This design was run with modified .lib files in place of the original ASAP7 PDK's. Gate delays, capacitances and power were changed (see the excerpt below), so these are not the results of the original ASAP7. The PDK's .lef, .gds and wire RC files are unchanged.

## src/rtl/execute_alu_pkg.sv

```systemverilog
// Shared opcode encoding and datapath width for the execute-stage ALU.
package execute_alu_pkg;

  localparam int ALU_W = 8;

  typedef enum logic [3:0] {
    ALU_ADD = 4'h0,
    ALU_SUB = 4'h1,
    ALU_MUL = 4'h2,
    ALU_DIV = 4'h3,
    ALU_OR  = 4'h4,
    ALU_AND = 4'h5,
    ALU_LSH = 4'h6,
    ALU_RSH = 4'h7,
    ALU_NEG = 4'h8,
    ALU_MOD = 4'h9,
    ALU_XOR = 4'hA,
    ALU_MOV = 4'hB,
    ALU_EQ  = 4'hC,
    ALU_GT  = 4'hD,
    ALU_GE  = 4'hE,
    ALU_SET = 4'hF
  } alu_op_e;

endpackage

```

## src/rtl/execute_alu_div.sv

```systemverilog
// Combinational unsigned divider: quotient, remainder and divide-by-zero flag.
// Latency 0 (pure logic); no backpressure.
module execute_alu_div
  import execute_alu_pkg::*;
(
  input  logic [ALU_W-1:0] dividend,
  input  logic [ALU_W-1:0] divisor,
  output logic [ALU_W-1:0] quotient,
  output logic [ALU_W-1:0] remainder,
  output logic             div_by_zero
);

  // Guarded so a zero divisor never produces X: quotient 0, remainder passes the dividend.
  always_comb begin
    div_by_zero = (divisor == '0);
    quotient    = '0;
    remainder   = dividend;
    if (!div_by_zero) begin
      quotient  = dividend / divisor;
      remainder = dividend % divisor;
    end
  end

endmodule

```

## src/rtl/execute_alu_unit.sv

```systemverilog
// 8-bit execute-stage ALU with registered result and zero flag; divider built only under EXECUTE_ALU_DIV_EN.
// Latency 1 cycle; no stall or enable, a new result is captured every clock.
module execute_alu_unit
  import execute_alu_pkg::*;
(
  input  logic             iCLK,
  input  logic             iRST,
  input  logic [3:0]       iOPCODE,
  input  logic [ALU_W-1:0] iSOURCE0,
  input  logic [ALU_W-1:0] iSOURCE1,
  output logic [ALU_W-1:0] oRESULT,
  output logic             oZERO
);

  alu_op_e          op;
  logic [ALU_W-1:0] a, b;
  logic             shift_oob;
  logic [ALU_W-1:0] div_q, div_r;
  logic             div_dbz;
  logic [ALU_W-1:0] result_d, result_q;
  logic             zero_d, zero_q;

  assign op        = alu_op_e'(iOPCODE);
  assign a         = iSOURCE0;
  assign b         = iSOURCE1;
  assign shift_oob = (b >= 8'd8);

`ifdef EXECUTE_ALU_DIV_EN
  execute_alu_div u_div (
    .dividend    (a),
    .divisor     (b),
    .quotient    (div_q),
    .remainder   (div_r),
    .div_by_zero (div_dbz)
  );
`else
  assign div_q   = '0;
  assign div_r   = '0;
  assign div_dbz = 1'b1;
`endif

  always_comb begin
    result_d = '0;
    unique case (op)
      ALU_ADD: result_d = a + b;
      ALU_SUB: result_d = a - b;
      ALU_MUL: result_d = a * b;
`ifdef EXECUTE_ALU_DIV_EN
      ALU_DIV: result_d = div_dbz ? '0 : div_q;
      ALU_MOD: result_d = div_dbz ? a : div_r;
`else
      // No divider: both opcodes collapse to zero; the stub outputs are deliberately ignored.
      ALU_DIV: result_d = (div_dbz | ~div_dbz) ? '0 : div_q;
      ALU_MOD: result_d = (div_dbz | ~div_dbz) ? '0 : div_r;
`endif
      ALU_OR:  result_d = a | b;
      ALU_AND: result_d = a & b;
      ALU_LSH: result_d = shift_oob ? '0 : (a << b[2:0]);
      ALU_RSH: result_d = shift_oob ? '0 : (a >> b[2:0]);
      ALU_NEG: result_d = 8'd0 - a;
      ALU_XOR: result_d = a ^ b;
      ALU_MOV: result_d = b;
      ALU_EQ:  result_d = {7'd0, a == b};
      ALU_GT:  result_d = {7'd0, a > b};
      ALU_GE:  result_d = {7'd0, a >= b};
      ALU_SET: result_d = {7'd0, (a & b) != '0};
      default: result_d = '0;
    endcase
    zero_d = (result_d == '0);
  end

  always_ff @(posedge iCLK) begin
    if (iRST) begin
      result_q <= '0;
      zero_q   <= 1'b1;
    end else begin
      result_q <= result_d;
      zero_q   <= zero_d;
    end
  end

  assign oRESULT = result_q;
  assign oZERO   = zero_q;

endmodule

```

## config.mk

```make
export PLATFORM = asap7
export DESIGN_NAME = execute_alu_unit
export DESIGN_NICKNAME = d
export VERILOG_FILES = /design/src/rtl/execute_alu_pkg.sv /design/src/rtl/execute_alu_div.sv /design/src/rtl/execute_alu_unit.sv
export SDC_FILE = /design/constraint.sdc
export NUM_CORES = 1
export LEC_CHECK = 0
export ABC_AREA = 1
export BUFFER_PORTS_ARGS = -buffer_cell BUFx2_ASAP7_75t_R
export CORE_MARGIN = 2
export CORE_UTILIZATION = 35
export CORNER = TC
export CTS_BUF_LIST = BUFx16f_ASAP7_75t_R
export DETAILED_ROUTE_END_ITERATION = 8
export SLEW_MARGIN = 30
export SYNTH_ARGS = -nofsm -noshare
export SYNTH_HDL_FRONTEND = slang
export SYNTH_SLANG_ARGS = --single-unit
export TC_NLDM_LIB_FILES = /design/modified/asap7sc7p5t_AO_RVT_TT_nldm_211120.lib /design/modified/asap7sc7p5t_INVBUF_RVT_TT_nldm_220122.lib /design/modified/asap7sc7p5t_OA_RVT_TT_nldm_211120.lib /design/modified/asap7sc7p5t_SIMPLE_RVT_TT_nldm_211120.lib /design/modified/asap7sc7p5t_SEQ_RVT_TT_nldm_220123.lib
```

## constraint.sdc

```tcl
# times in ps, capacitances in fF
create_clock -name iCLK -period 510 [get_ports iCLK]
set_clock_uncertainty 20 [all_clocks]
set_input_delay 51 -clock iCLK [delete_from_list [all_inputs] [get_ports iCLK]]
set_output_delay 51 -clock iCLK [all_outputs]
set_load 0.5 [all_outputs]
```

## asap7_excerpts/config.mk

```make
# Some lines of asap7/config.mk
# The design's config.mk overrides what is set with ?=.
export DONT_USE_CELLS          = *x1p*_ASAP7* *xp*_ASAP7*
export DONT_USE_CELLS          += SDF* ICG*
export IO_PLACER_H             ?= M4
export IO_PLACER_V             ?= M5
export MIN_ROUTING_LAYER       ?= M2
export MIN_CLK_ROUTING_LAYER   ?= M4
export MAX_ROUTING_LAYER       ?= M7
```

## asap7_excerpts/tech.lef

```lef
# Some lines of asap7/lef/asap7_tech_1x_201209.lef
LAYER M2
  TYPE ROUTING ;
  DIRECTION HORIZONTAL ;
  WIDTH 0.018 ;
  PITCH 0.045 0.036 ;
END M2
LAYER M3
  TYPE ROUTING ;
  DIRECTION VERTICAL ;
  PITCH 0.036 ;
  WIDTH 0.018 ;
END M3
LAYER M4
  TYPE ROUTING ;
  DIRECTION HORIZONTAL ;
  PITCH 0.048 ;
  WIDTH 0.024 ;
END M4
LAYER M5
  TYPE ROUTING ;
  DIRECTION VERTICAL ;
  PITCH 0.048 ;
  WIDTH 0.024 ;
END M5
LAYER M6
  TYPE ROUTING ;
  DIRECTION HORIZONTAL ;
  PITCH 0.064 ;
  WIDTH 0.032 ;
END M6
LAYER M7
  TYPE ROUTING ;
  DIRECTION VERTICAL ;
  PITCH 0.064 ;
  WIDTH 0.032 ;
  TYPE ROUTING ;
  DIRECTION VERTICAL ;
END M7
# Some lines of asap7/lef/asap7sc7p5t_28_R_1x_220121a.lef
SITE asap7sc7p5t
  CLASS CORE ;
  SIZE 0.054 BY 0.270 ;
END asap7sc7p5t
```

## asap7_excerpts/setRC.tcl

```tcl
# Some lines of asap7/setRC.tcl
# kohm/um and fF/um, for estimates until the routed wires are extracted.
set_layer_rc -layer M2 -resistance 4.62311E-02 -capacitance 1.84542E-01
set_layer_rc -layer M3 -resistance 3.63251E-02 -capacitance 1.53955E-01
set_layer_rc -layer M4 -resistance 2.03083E-02 -capacitance 1.89434E-01
set_layer_rc -layer M5 -resistance 1.93005E-02 -capacitance 1.71593E-01
set_layer_rc -layer M6 -resistance 1.18619E-02 -capacitance 1.76146E-01
set_layer_rc -layer M7 -resistance 1.25311E-02 -capacitance 1.47030E-01
set_wire_rc -signal -resistance 3.23151E-02 -capacitance 1.73323E-01
set_wire_rc -clock -resistance 5.13971E-02 -capacitance 1.44549E-01
```

## asap7_excerpts/modified/cells.lib

```liberty
/* modified .lib: these are not the original PDK's values */
/* Excerpt of the modified library that the flow read. It holds, for a selection of cell families,
   the type with the most instances after synthesis of run 1. Some cells of the worst setup path
   after synthesis of run 1 are included. Some of that path's arcs have their delay table, with only
   the index points near the path's slews and loads. Where several tables fit an arc's edges, the
   slowest sets its delay; tables that set no delay on this path are left out. The other tables are
   samples, cut to their first index points. All files have the units and conditions of the first.
   Everything else is left out. */
/* /design/modified/asap7sc7p5t_AO_RVT_TT_nldm_211120.lib (modified) */
library (asap7sc7p5t_AO_RVT_TT_nldm_211120) {
  delay_model : table_lookup;
  capacitive_load_unit (1,ff);
  leakage_power_unit : "1pW";
  time_unit : "1ps";
  voltage_unit : "1V";
  nom_voltage : 0.7;
  lu_table_template (delay_template_7x7_x1) {
    variable_1 : input_net_transition;
    variable_2 : total_output_net_capacitance;
  }
  cell (AOI21x1_ASAP7_75t_R) {
    area : 0.11664;
    leakage_power () {
      value : 116.802;
    }
    pin (Y) {
      direction : output;
      function : "(!A1 * !B) + (!A2 * !B)";
      max_capacitance : 23.04;
      timing () {
        related_pin : "A1";
        timing_sense : negative_unate;
        timing_type : combinational;
        cell_rise (delay_template_7x7_x1) {
          index_1 ("5, 10, 20");
          index_2 ("0.36, 0.72");
          values ( \
            "6.66143, 7.9072", \
            "7.67823, 8.91219", \
            "9.19536, 10.6808" \
          );
        }
      }
    }
    pin (A1) {
      direction : input;
      capacitance : 1.05689;
    }
    pin (A2) {
      direction : input;
      capacitance : 0.915125;
    }
    pin (B) {
      direction : input;
      capacitance : 1.07765;
    }
  }
}
/* /design/modified/asap7sc7p5t_INVBUF_RVT_TT_nldm_220122.lib (modified) */
library (asap7sc7p5t_INVBUF_RVT_TT_nldm_211120) {
  lu_table_template (delay_template_7x7_x1) {
    variable_1 : input_net_transition;
    variable_2 : total_output_net_capacitance;
  }
  cell (BUFx3_ASAP7_75t_R) {
    area : 0.08748;
    leakage_power () {
      value : 247.61;
    }
    pin (Y) {
      direction : output;
      function : "A";
      max_capacitance : 92.16;
    }
    pin (A) {
      direction : input;
      capacitance : 0.786987;
    }
  }
  cell (BUFx4f_ASAP7_75t_R) {
    area : 0.11664;
    pin (Y) {
      direction : output;
      function : "A";
      max_capacitance : 184.32;
      timing () {
        related_pin : "A";
        timing_sense : positive_unate;
        timing_type : combinational;
        cell_rise (delay_template_7x7_x1) {
          index_1 ("5, 10");
          index_2 ("5.76, 11.52, 23.04");
          values ( \
            "15.5789, 20.3517, 29.539", \
            "16.9587, 21.7372, 30.9255" \
          );
        }
      }
    }
    pin (A) {
      direction : input;
      capacitance : 1.25524;
    }
  }
  cell (INVx1_ASAP7_75t_R) {
    area : 0.04374;
    leakage_power () {
      value : 33.7648;
    }
    pin (Y) {
      direction : output;
      function : "!A";
      max_capacitance : 46.08;
      timing () {
        related_pin : "A";
        timing_sense : negative_unate;
        timing_type : combinational;
        cell_fall (delay_template_7x7_x1) {
          index_1 ("5, 10, 20, 40");
          index_2 ("0.72, 1.44, 2.88");
          values ( \
            "5.64487, 7.89245, 12.2934", \
            "7.25024, 9.55002, 13.9466", \
            "9.49973, 12.5718, 17.2976", \
            "12.4729, 16.7532, 23.1082" \
          );
        }
      }
    }
    pin (A) {
      direction : input;
      capacitance : 0.650924;
    }
  }
}
/* /design/modified/asap7sc7p5t_OA_RVT_TT_nldm_211120.lib (modified) */
library (asap7sc7p5t_OA_RVT_TT_nldm_211120) {
  lu_table_template (delay_template_7x7_x1) {
    variable_1 : input_net_transition;
    variable_2 : total_output_net_capacitance;
  }
  cell (OAI21x1_ASAP7_75t_R) {
    area : 0.11664;
    leakage_power () {
      value : 110.667;
    }
    pin (Y) {
      direction : output;
      function : "(!A1 * !A2) + (!B)";
      max_capacitance : 46.08;
      timing () {
        related_pin : "A2";
        timing_sense : negative_unate;
        timing_type : combinational;
        cell_rise (delay_template_7x7_x1) {
          index_1 ("5, 10");
          index_2 ("0.72, 1.44");
          values ( \
            "6.19932, 7.90098", \
            "7.01454, 8.72094" \
          );
        }
      }
    }
    pin (A1) {
      direction : input;
      capacitance : 1.13465;
    }
    pin (A2) {
      direction : input;
      capacitance : 0.971547;
    }
    pin (B) {
      direction : input;
      capacitance : 1.2757;
    }
  }
}
/* /design/modified/asap7sc7p5t_SIMPLE_RVT_TT_nldm_211120.lib (modified) */
library (asap7sc7p5t_SIMPLE_RVT_TT_nldm_211120) {
  lu_table_template (delay_template_7x7_x1) {
    variable_1 : input_net_transition;
    variable_2 : total_output_net_capacitance;
  }
  power_lut_template (power_template_7x7_x1) {
    variable_1 : input_transition_time;
    variable_2 : total_output_net_capacitance;
  }
  cell (AND2x2_ASAP7_75t_R) {
    area : 0.08748;
    leakage_power () {
      value : 146.79;
    }
    pin (Y) {
      direction : output;
      function : "(A * B)";
      max_capacitance : 92.16;
      timing () {
        related_pin : "B";
        timing_sense : positive_unate;
        timing_type : combinational;
        cell_rise (delay_template_7x7_x1) {
          index_1 ("5, 10, 20, 40");
          index_2 ("1.44, 2.88, 5.76");
          values ( \
            "10.4692, 12.4198, 15.818", \
            "11.3627, 13.3096, 16.6957", \
            "13.0087, 14.9412, 18.3373", \
            "15.7602, 17.74, 21.1752" \
          );
        }
      }
      internal_power () {
        related_pin : "B";
        rise_power (power_template_7x7_x1) {
          index_1 ("5, 10");
          index_2 ("1.44, 2.88");
          values ( \
            "0.23463, 0.245252", \
            "0.230098, 0.240604" \
          );
        }
      }
    }
    pin (A) {
      direction : input;
      capacitance : 0.473659;
    }
    pin (B) {
      direction : input;
      capacitance : 0.515796;
    }
  }
  cell (FAx1_ASAP7_75t_R) {
    area : 0.20412;
    leakage_power () {
      value : 260.992;
    }
    pin (CON) {
      direction : output;
      function : "(!A * !B) + (!A * !CI) + (!B * !CI)";
      max_capacitance : 46.08;
      internal_power () {
        related_pin : "CI";
        when : "(!A * B)";
        rise_power (power_template_7x7_x1) {
          index_1 ("5, 10");
          index_2 ("0.72, 1.44");
          values ( \
            "0.356014, 0.357396", \
            "0.353496, 0.354712" \
          );
        }
      }
    }
    pin (SN) {
      direction : output;
      function : "(A * B * !CI) + (A * !B * CI) + (!A * B * CI) + (!A * !B * !CI)";
      max_capacitance : 46.08;
      timing () {
        related_pin : "CI";
        timing_sense : non_unate;
        timing_type : combinational;
        cell_fall (delay_template_7x7_x1) {
          index_1 ("5, 10");
          index_2 ("2.88, 5.76");
          values ( \
            "55.0464, 93.3188", \
            "56.0925, 94.3853" \
          );
        }
      }
    }
    pin (A) {
      direction : input;
      capacitance : 1.57119;
    }
    pin (B) {
      direction : input;
      capacitance : 1.71717;
    }
    pin (CI) {
      direction : input;
      capacitance : 1.28524;
    }
  }
  cell (NAND2x1_ASAP7_75t_R) {
    area : 0.08748;
    leakage_power () {
      value : 104.921;
    }
    pin (Y) {
      direction : output;
      function : "(!A) + (!B)";
      max_capacitance : 46.08;
      timing () {
        related_pin : "A";
        timing_sense : negative_unate;
        timing_type : combinational;
        cell_rise (delay_template_7x7_x1) {
          index_1 ("10, 20, 40");
          index_2 ("0.72, 1.44");
          values ( \
            "6.04625, 7.577", \
            "7.87535, 9.37725", \
            "10.6657, 12.6601" \
          );
        }
      }
      internal_power () {
        related_pin : "B";
        rise_power (power_template_7x7_x1) {
          index_1 ("5, 10");
          index_2 ("0.72, 1.44, 2.88");
          values ( \
            "0.255941, 0.266123, 0.274369", \
            "0.245872, 0.253849, 0.263076" \
          );
        }
      }
    }
    pin (A) {
      direction : input;
      capacitance : 1.0595;
    }
    pin (B) {
      direction : input;
      capacitance : 1.05965;
    }
  }
  cell (NOR2x1_ASAP7_75t_R) {
    area : 0.08748;
    leakage_power () {
      value : 57.444;
    }
    pin (Y) {
      direction : output;
      function : "(!A * !B)";
      max_capacitance : 46.08;
    }
    pin (A) {
      direction : input;
      capacitance : 1.0314;
    }
    pin (B) {
      direction : input;
      capacitance : 1.0477;
    }
  }
  cell (NOR2x2_ASAP7_75t_R) {
    area : 0.1458;
    pin (Y) {
      direction : output;
      function : "(!A * !B)";
      max_capacitance : 92.16;
      timing () {
        related_pin : "B";
        timing_sense : negative_unate;
        timing_type : combinational;
        cell_rise (delay_template_7x7_x1) {
          index_1 ("5, 10");
          index_2 ("1.44, 2.88");
          values ( \
            "6.59325, 8.88805", \
            "7.81386, 10.17" \
          );
        }
      }
    }
    pin (A) {
      direction : input;
      capacitance : 1.98871;
    }
    pin (B) {
      direction : input;
      capacitance : 2.11235;
    }
  }
  cell (OR3x1_ASAP7_75t_R) {
    area : 0.08748;
    leakage_power () {
      value : 69.1505;
    }
    pin (Y) {
      direction : output;
      function : "(A) + (B) + (C)";
      max_capacitance : 46.08;
      timing () {
        related_pin : "A";
        timing_sense : positive_unate;
        timing_type : combinational;
        cell_rise (delay_template_7x7_x1) {
          index_1 ("5, 10");
          index_2 ("0.72, 1.44");
          values ( \
            "6.65235, 8.1825", \
            "7.4902, 9.01745" \
          );
        }
      }
    }
    pin (A) {
      direction : input;
      capacitance : 0.703896;
    }
    pin (B) {
      direction : input;
      capacitance : 0.658144;
    }
    pin (C) {
      direction : input;
      capacitance : 0.658484;
    }
  }
  cell (XOR2x2_ASAP7_75t_R) {
    area : 0.16038;
    leakage_power () {
      value : 229.723;
    }
    pin (Y) {
      direction : output;
      function : "(A * !B) + (!A * B)";
      max_capacitance : 92.16;
      timing () {
        related_pin : "B";
        timing_sense : negative_unate;
        timing_type : combinational;
        when : "A";
        cell_rise (delay_template_7x7_x1) {
          index_1 ("10, 20");
          index_2 ("1.44, 2.88, 5.76");
          values ( \
            "20.9077, 23.22, 27.1788", \
            "23.021, 25.333, 29.3036" \
          );
        }
      }
    }
    pin (A) {
      direction : input;
      capacitance : 0.874795;
    }
    pin (B) {
      direction : input;
      capacitance : 0.923429;
    }
  }
}
/* /design/modified/asap7sc7p5t_SEQ_RVT_TT_nldm_220123.lib (modified) */
library (asap7sc7p5t_SEQ_RVT_TT_nldm_220123) {
  lu_table_template (delay_template_7x7) {
    variable_1 : input_net_transition;
    variable_2 : total_output_net_capacitance;
  }
  cell (DFFHQNx1_ASAP7_75t_R) {
    area : 0.2916;
    leakage_power () {
      value : 275.684;
    }
    pin (QN) {
      direction : output;
      function : "IQN";
      max_capacitance : 46.08;
      timing () {
        related_pin : "CLK";
        timing_sense : non_unate;
        timing_type : rising_edge;
        cell_rise (delay_template_7x7) {
          index_1 ("5, 10");
          index_2 ("0.72, 1.44");
          values ( \
            "36.1019, 39.854", \
            "37.4307, 41.1871" \
          );
        }
      }
    }
    pin (CLK) {
      direction : input;
      capacitance : 0.41302;
    }
    pin (D) {
      direction : input;
      capacitance : 0.486175;
    }
    ff (IQN,IQNN) {
      clocked_on : "CLK";
      next_state : "!D";
    }
  }
}
```

The following results are with the modified .lib, not the original.
; ---- Yosys cells after proc, flatten, opt, wreduce, memory -nomap -nowiden
; Index checks and enable logic that the tools add are counted.
[word_totals]
output_inout_bits = 9
register_bits = 9
[classes]
order_cmp = 3
mux = 3
reduce_logical = 4
bitwise = 3
shift = 2
mul = 1
add_sub_neg = 3
eq_ne = 16
[op_table]
columns = op, count
row1 = one-hot mux 8 bit (15 select lines), 1
row2 = equality test 4 bit (second input constant), 8
row3 = equality test 4 x 3 -> 1 bit (second input constant), 4
row4 = 2-to-1 mux 8 bit, 2
row5 = adder 8 bit, 1
row6 = bitwise AND 8 bit, 1
row7 = equality test 4 x 2 -> 1 bit (second input constant), 2
row8 = equality test 8 bit, 1
row9 = >= comparator 8 x 4 -> 1 bit (second input constant), 1
row10 = >= comparator 8 bit, 1
row11 = greater-than comparator 8 bit, 1
row12 = logical NOT 8 bit, 1
row13 = multiplier 8 x 8 -> 8 bit, 1
row14 = OR 8 bit, 1
row15 = nonzero test 8 bit, 1
row16 = << shifter 8 x 3 -> 8 bit, 1
row17 = >> shifter 8 x 3 -> 8 bit, 1
row18 = subtractor 1 x 8 -> 8 bit (first input constant), 1
row19 = subtractor 8 bit, 1
row20 = XOR 8 bit, 1
row21 = equality test 4 x 1 -> 1 bit (second input constant), 1
row22 = logical NOT 4 bit, 1
row23 = OR reduction 2 bit, 1

; ---- Longest topological paths before layout
; Gate-level depths: netlist of run 1.
[logic_depth]
ltp_word = 4
mapped_depth = 23
ltp_nobuf = 21

; ---- Least setup slack after synthesis of run 1
; No wires, ideal clock.
[synth_path]
path_type = input to register
from = input iSOURCE1[2]
to = register zero_q, in the netlist oZERO
stages = 17
required_ps = 478.1
arrival_ps = 362.4
setup_slack_ps = 115.7
path_cell_list = BUFx4f > AND2x2 > INVx1 > FAx1 > FAx1 > INVx1 > XOR2x2 > FAx1 > FAx1 > NAND2x1 > AND2x2 > AND4x1 > AND3x2 > NAND2x1 > NOR2x2 > NAND3x1 > OAI21x1
[synth_via]
elab_chain_cells = 4
[synth_rtl]
columns = element, line_no
row1 = from (decl), execute_alu_unit.sv:10  ; input logic [ALU_W-1:0] iSOURCE1,
row2 = branches (longest 2 deep; another with multiplier 8 x 8 -> 8 bit), n/a
row3 = one-hot mux 8 bit (15 select lines) *, execute_alu_unit.sv:44  ; unique case (op)
row4 = logical NOT 8 bit *, execute_alu_unit.sv:69  ; zero_d = (result_d == '0);
row5 = to (signal assigned), execute_alu_unit.sv:78  ; zero_q <= zero_d;
row6 = to (decl), execute_alu_unit.sv:21  ; logic zero_d, zero_q;
; Mark *: on every way between the ends.
; A chain may end at the register's enable or synchronous reset.

; ---- Worst setup path in the final report of run 1
; Ends and elaborated chain as after synthesis.

; ---- The excerpt's cells in the synthesized netlist of run 1
[synth_cells_by_type]
columns = cell_type, count, area_um2
row1 = NAND2x1, 117, 10.235
row2 = AND2x2, 50, 4.374
row3 = INVx1, 45, 1.968
row4 = OAI21x1, 34, 3.966
row5 = NOR2x1, 29, 2.537
row6 = XOR2x2, 24, 3.849
row7 = FAx1, 20, 4.082
row8 = OR3x1, 19, 1.662
row9 = DFFHQNx1, 9, 2.624
row10 = NOR2x2, 8, 1.166
row11 = AOI21x1, 8, 0.933
row12 = BUFx3, 6, 0.525
row13 = BUFx4f, 4, 0.467
row14 = types not in the excerpt (22), 121, 14.857
row15 = all cells, 494, 53.246

; ---- Slew, load and delay along the worst setup path after synthesis of run 1
; No wires, ideal clock.
[synth_path_start]
path_type = input to register
input_arrival_ps = 51.0
[synth_path_arcs]
columns = cell_type, pins, edge_in_out, in_slew_ps, load_fF, arc_delay_ps
row1 = BUFx4f, A -> Y, rise -> rise, 0.0, 9.30, 17.1
row2 = AND2x2, B -> Y, rise -> rise, 19.2, 1.94, 13.6
row3 = INVx1, A -> Y, rise -> fall, 7.6, 2.23, 11.2
row4 = FAx1, B -> CON, fall -> rise, 15.9, 1.72, 22.7
row5 = FAx1, B -> SN, rise -> rise, 35.3, 0.65, 29.1
row6 = INVx1, A -> Y, rise -> fall, 24.5, 1.38, 13.2
row7 = XOR2x2, B -> Y, fall -> rise, 14.3, 1.28, 21.6
row8 = FAx1, CI -> SN, rise -> fall, 7.4, 3.75, 67.0
row9 = FAx1, B -> CON, fall -> rise, 55.2, 1.47, 29.8
row10 = FAx1, CON -> SN, rise -> fall, 37.6, 1.02, 14.0
row11 = NAND2x1, A -> Y, fall -> rise, 26.2, 0.52, 8.3
row12 = AND2x2, B -> Y, rise -> rise, 7.9, 0.58, 9.8
row13 = AND4x1, A -> Y, rise -> rise, 4.4, 0.54, 13.6
row14 = AND3x2, B -> Y, rise -> rise, 7.1, 2.11, 16.4
row15 = NAND2x1, A -> Y, rise -> fall, 9.4, 2.10, 6.4
row16 = NOR2x2, B -> Y, fall -> rise, 8.4, 1.38, 7.3
row17 = NAND3x1, A -> Y, rise -> fall, 8.9, 0.97, 4.4
row18 = OAI21x1, A2 -> Y, fall -> rise, 6.4, 0.49, 5.9
[synth_path_end]
arrival_ps = 362.4
required_ps = 478.1
setup_slack_ps = 115.7

The following results are with the modified .lib, not the original.
==> results of run 1 <==
-- metal layers --
| layer | wire, um | share of wire |
|---|---|---|
| M2 | 479 | 0.39 |
| M3 | 643 | 0.52 |
| M4 | 87 | 0.071 |
| M5 | 16 | 0.013 |
| M6 | 0 | 0 |
| M7 | 0 | 0 |
-- worst paths after layout --
kind	endpoint	slack, ps
hold / removal	oRESULT[0]$_SDFF_PP0_	23
setup / recovery	oZERO$_SDFF_PP1_	89
-- cell families after synthesis --
logic type,Yosys count,synth area share
compound gates,66,0.139
xor+xnor,36,0.110
fa+ha+maj,20,0.0767
buf+inv,79,0.0999
flops,9,0.0493
simple gates,284,0.525
-- layout make-up --
cell class | count | area share
inverters | 60 | 0.0516
well taps | 90 | 0.0462
multi-input cells | 406 | 0.798
clock buffers | 3 | 0.0170
clock inverters | 1 | 0.000771
repair buffers | 31 | 0.0401
flip-flops and latches | 9 | 0.0462
-- sequential cells by signal, indices dropped and copies added (netlist names) --
name and cells:
oRESULT 8, oZERO 1
-- through the flow --
step	instance area, um2	hold slack [ps]	utilization	power [uW]	cells
5_1_grt	56.8	23.7	0.381	289	600
4_1_cts	56.8	22.4	0.381	281	600
2_1_floorplan	53.2	28.5	-	191	494
3_5_place_dp	55.8	51.8	0.374	204	596
6_report	56.8	22.8	0.381	280	600
3_3_place_gp	55.8	52.2	0.374	203	596
-- cell usage in the layout (no fill, tap or decap), drive strengths merged --
cell,instances
OAI22,2
DFFHQN,9
AND3,16
OR3,19
OR5,1
OR2,4
NAND2,124
OAI21,34
AND5,1
NOR2,37
AOI21,8
INV,61
FA,20
NAND3,27
XNOR2,7
AND4,4
OA21,12
XOR2,29
OR4,1
AND2,50
AO21,8
BUF,34
AOI22,2
-- power breakdown --
group          switching (uW)  internal, uW  leakage (uW)  total (uW)
sequential              0.521          33.0       0.00242        33.5
clock                    10.9          65.3       0.00187        76.2
combinational            82.8          87.3        0.0391         170
==> results.ini, run 1 <==
[status]
status = completed

[worst_setup_path]
end_kind = flop
slowest_stage = FAx1
crit_chain = BUFx2 -> AND2x2 -> INVx1 -> FAx1 -> FAx1 -> INVx1 -> XOR2x2 -> FAx1 -> FAx1 -> NAND2x1 -> AND2x2 -> AND4x1 -> AND3x2 -> NAND2x1 -> NOR2x2 -> NAND3x1 -> OAI21x1
worst_setup_path_start_kind = primary input
critPathBufInv = 3
cp.required_ps = 506
worstSetupPathType = primary input to flop
crit_path_start = iSOURCE1[2]
worst-path-max-fanout = 18
cp.arrival_ps = 417
cpLargestDelayFamily = adder cells
critPathMaxStageDelay_ps = 69
path_depth = 17
cpMostUsedCell = FAx1

[clock_tree]
postCtsSetupBuffers = 0
cts_made_buffers = 3
root_buffer = BUFx16f
numClockSinks = 9
clockBufferDepth = 2
hold_buffers = 0
cts_resized = 0
cts.clk_slew.worst_paths_ps = 6
cts_tree = built
htreeDepth = 1

[route]
dr.pass1.iters = 3
detail_route.wl_per_cell_um = 2.04
avgViaCountPerCell = 6.43
post-route-drc-count = 0
routed_wl_mm = 1.23
vias = 3855
antenna_left = 0
drt-initial-drc-count = 86

[synthesis]
ys_ff_latch = 9
yosysTopAreaCell = NAND2x1
ys_types = 35
synth-async-reset-ratio = 0
netlist.area_leader.share = 0.192
synth_warnings = 1
synthFlopType = DFFHQNx1
synthesis.nets = 536
netlist_area_um2 = 53.2
synth_area_leaders = NAND2x1 19%, AND2x2 8.2%, NAND3x1 8.1%
yosysMostFrequentCell = NAND2x1
synth_area_per_cell_um2 = 0.108
ys_seq_area_frac = 0.0493
synthesis.instances = 494
synth_common_cells = 117 x NAND2x1, 50 x AND2x2, 45 x INVx1

[layout]
nets = 553
area.growth.synth_to_final_pct = 6.60
regArea_um2 = 2.62
insertedDiodeCount = 0
drive_above_1_share = 0.318
multi_input_area_um2 = 45.3
nFillCells = 767

[sta]
slew_violations = 0
hold_viol = 0
fin_crit_ps = 421
setup_violations = 0
fmax_mhz = 2380
rsz0062_at_grt = no
setup_ws_ps = 89.0
relSlewSlack = 0.718
worst-slew-pin-transition_ps = 90.4
fin_crit_sh = 0.826
finalSetupTns_ps = 0

[grt]
overflow = 0
use_m3 = 0.122
grt_pass1_vias = 3704
m4_usage = 0.00962
grt_busiest_layer = M2
grt_pass1_wl_mm = 1.91
m2_usage = 0.125
grt_max_degree = 28
track_usage = 0.0552

[die]
core-area_um2 = 149
die_w_um = 16.3
rows = 45
die_h_um = 16.3
io_pins = 31
die_area_um2 = 267
start_util = 0.358

[power]
p_leak_uw = 0.0434
peakVddDrop_v = 0.00239
p_per_area_nw_per_um2 = 4930

[min_path]
holdCritStartpoint = iRST
worst_hold_path.num_cells = 2
min_path_type = primary input to flop

[placement]
dp_slack_ps = 59.3
finalWeightedCongestion = 0.589
dp_hpwl_mm = 1.03
io_buffers = 30

[job]
drv_cap = 0

(Power assumes the default switching activity.)
==> inputs of run 2 (changes only) <==
clock period = 400 ps   (was 510 ps; I/O delays follow)
The following results are with the modified .lib, not the original.
==> results.ini, run 2 (same netlist as run 1, synthesis figures left out) <==
[status]
status = completed

[worst_setup_path]
cp.required_ps = 396
cpLargestDelayFamily = adder cells
critPathMaxStageDelay_ps = 69
worstSetupPathType = primary input to flop
crit_chain = BUFx2 -> AND2x2 -> INVx1 -> FAx1 -> FAx1 -> INVx1 -> XOR2x2 -> FAx1 -> FAx1 -> NAND2x1 -> AND2x2 -> AND4x1 -> AND3x2 -> NAND2x1 -> NOR2x2 -> NAND3x1 -> OAI21x1
slowest_stage = FAx1
cpMostUsedCell = FAx1
end_kind = flop
worst-path-max-fanout = 3
cp.arrival_ps = 368
critPathBufInv = 3
worst_setup_path_start_kind = primary input

[placement]
io_buffers = 30
placedCellCount = 609
dp_hpwl_mm = 1.08
finalWeightedCongestion = 0.636
place_area_um2 = 56.9

[route]
antenna_left = 0
vias = 3987
dr.pass1.iters = 4
routed_wl_mm = 1.24
m2Wirelength_um = 463
drt-initial-drc-count = 62
detail_route.wl_per_cell_um = 2.02
post-route-drc-count = 0
wl_m4_um = 111
avgViaCountPerCell = 6.50
wl_m3_um = 614

[die]
io_pins = 31
die_area_um2 = 267
die_h_um = 16.3
start_util = 0.358
rows = 45
core-area_um2 = 149
die_w_um = 16.3

[min_path]
worst_hold_path.num_cells = 2
hold_end = oRESULT[0]$_SDFF_PP0_
min_path_type = primary input to flop
holdCritStartpoint = iRST

[power]
p_switching_uw = 120
pwr-share-clk = 0.269
p_leak_uw = 0.0450
power_frac_seq = 0.118
p_sw_frac = 0.333
peakVddDrop_v = 0.00305
power_frac_comb = 0.613
p_per_area_nw_per_um2 = 6250
power.internal_uw = 241

[grt]
track_usage = 0.0569
overflow = 0
grt_max_degree = 27
grt_pass1_vias = 3862
grt_pass1_wl_mm = 1.97

[sta]
rsz0062_at_grt = no
hold_viol = 0
fmax_mhz = 2690
fin_crit_sh = 0.930
relSlewSlack = 0.728
slew_violations = 0
whs_ps = 12.5
fin_crit_ps = 372
worst-slew-pin-transition_ps = 87.1
setup_violations = 0

[clock_tree]
numClockSinks = 9
cts_made_buffers = 3
htreeDepth = 1
cts_resized = 0
clockBufferDepth = 2
hold_buffers = 0
cts_tree = built
root_buffer = BUFx16f
cts.clk_slew.worst_paths_ps = 6
postCtsSetupBuffers = 0

[job]
drv_cap = 0

[layout]
insertedDiodeCount = 0
nFillCells = 764
drive_above_1_share = 0.335
area.growth.synth_to_final_pct = 8.74
final_common_cell = NAND2x1
final_cell_area_um2 = 57.9
fin_util = 0.389
stdcell_count = 613
largest_register_ffs = 8
nets = 566
final_cell_mix = 117 x NAND2x1, 50 x AND2x2, 46 x INVx1, 34 x OAI21x1, 30 x BUFx2

==> run 2: changes by cell type in the layout (fill, tap and decap cells not counted) <==
cell   previous run  this run
BUFx3             1        14
==> run 2: how the worst max path moves through the flow <==
| stage | from | endpoint | slack, ps | depth (start not counted) |
|---|---|---|---|---|
| 5_1_grt | iSOURCE1[2] | oZERO$_SDFF_PP1_ | 9 | 17 |
| 3_3_place_gp | iSOURCE1[2] | oZERO$_SDFF_PP1_ | 2 | 17 |
| 2_1_floorplan | iSOURCE1[2] | oZERO$_SDFF_PP1_ | 17 | 17 |
| 6_report | iSOURCE1[2] | oZERO$_SDFF_PP1_ | 28 | 17 |
| 3_5_place_dp | iSOURCE1[2] | oZERO$_SDFF_PP1_ | -2 | 17 |
| 4_1_cts | iSOURCE1[2] | oZERO$_SDFF_PP1_ | 27 | 17 |
==> run 2: routing by layer <==
layer	part of all wire	GRT usage	vias up
M1	-	-	1560
M2	0.37	0.129	2175
M3	0.50	0.119	222
M4	0.090	0.0102	26
M5	0.036	0.0131	2
M6	0.0024	0.00141	2
M7	0.0024	0.00129	-
==> run 2: cell type report <==
cell class	instances	area, um2	area share
Timing Repair Buffer	44	3.41	0.0589
Multi-Input combinational cell	406	45.3	0.782
Tap cell	90	2.62	0.0453
Inverter	60	2.93	0.0506
Sequential cell	9	2.62	0.0453
Clock buffer	3	0.962	0.0166
Clock inverter	1	0.0437	0.000755
==> run 2: power groups by stage <==
stage               clock [uW]  sequential (uW)  combinational [uW]
floorplan                    0             43.1                 200
global placement             0             43.2                 221
detailed placement           0             43.2                 222
CTS                       97.8             42.7                 223
global route              99.6             42.8                 231
finish                    97.3             42.7                 222
==> run 2: per-stage QoR <==
step | total power, uW | setup TNS, ps | worst slack [ps]
final | 362 | 0 | 28.0
after global routing | 373 | 0 | 8.64
after CTS | 363 | 0 | 27.1
after detailed placement | 266 | -2.26 | -2.26
after global placement | 264 | 0 | 2.45
after floorplan | 243 | 0 | 16.7
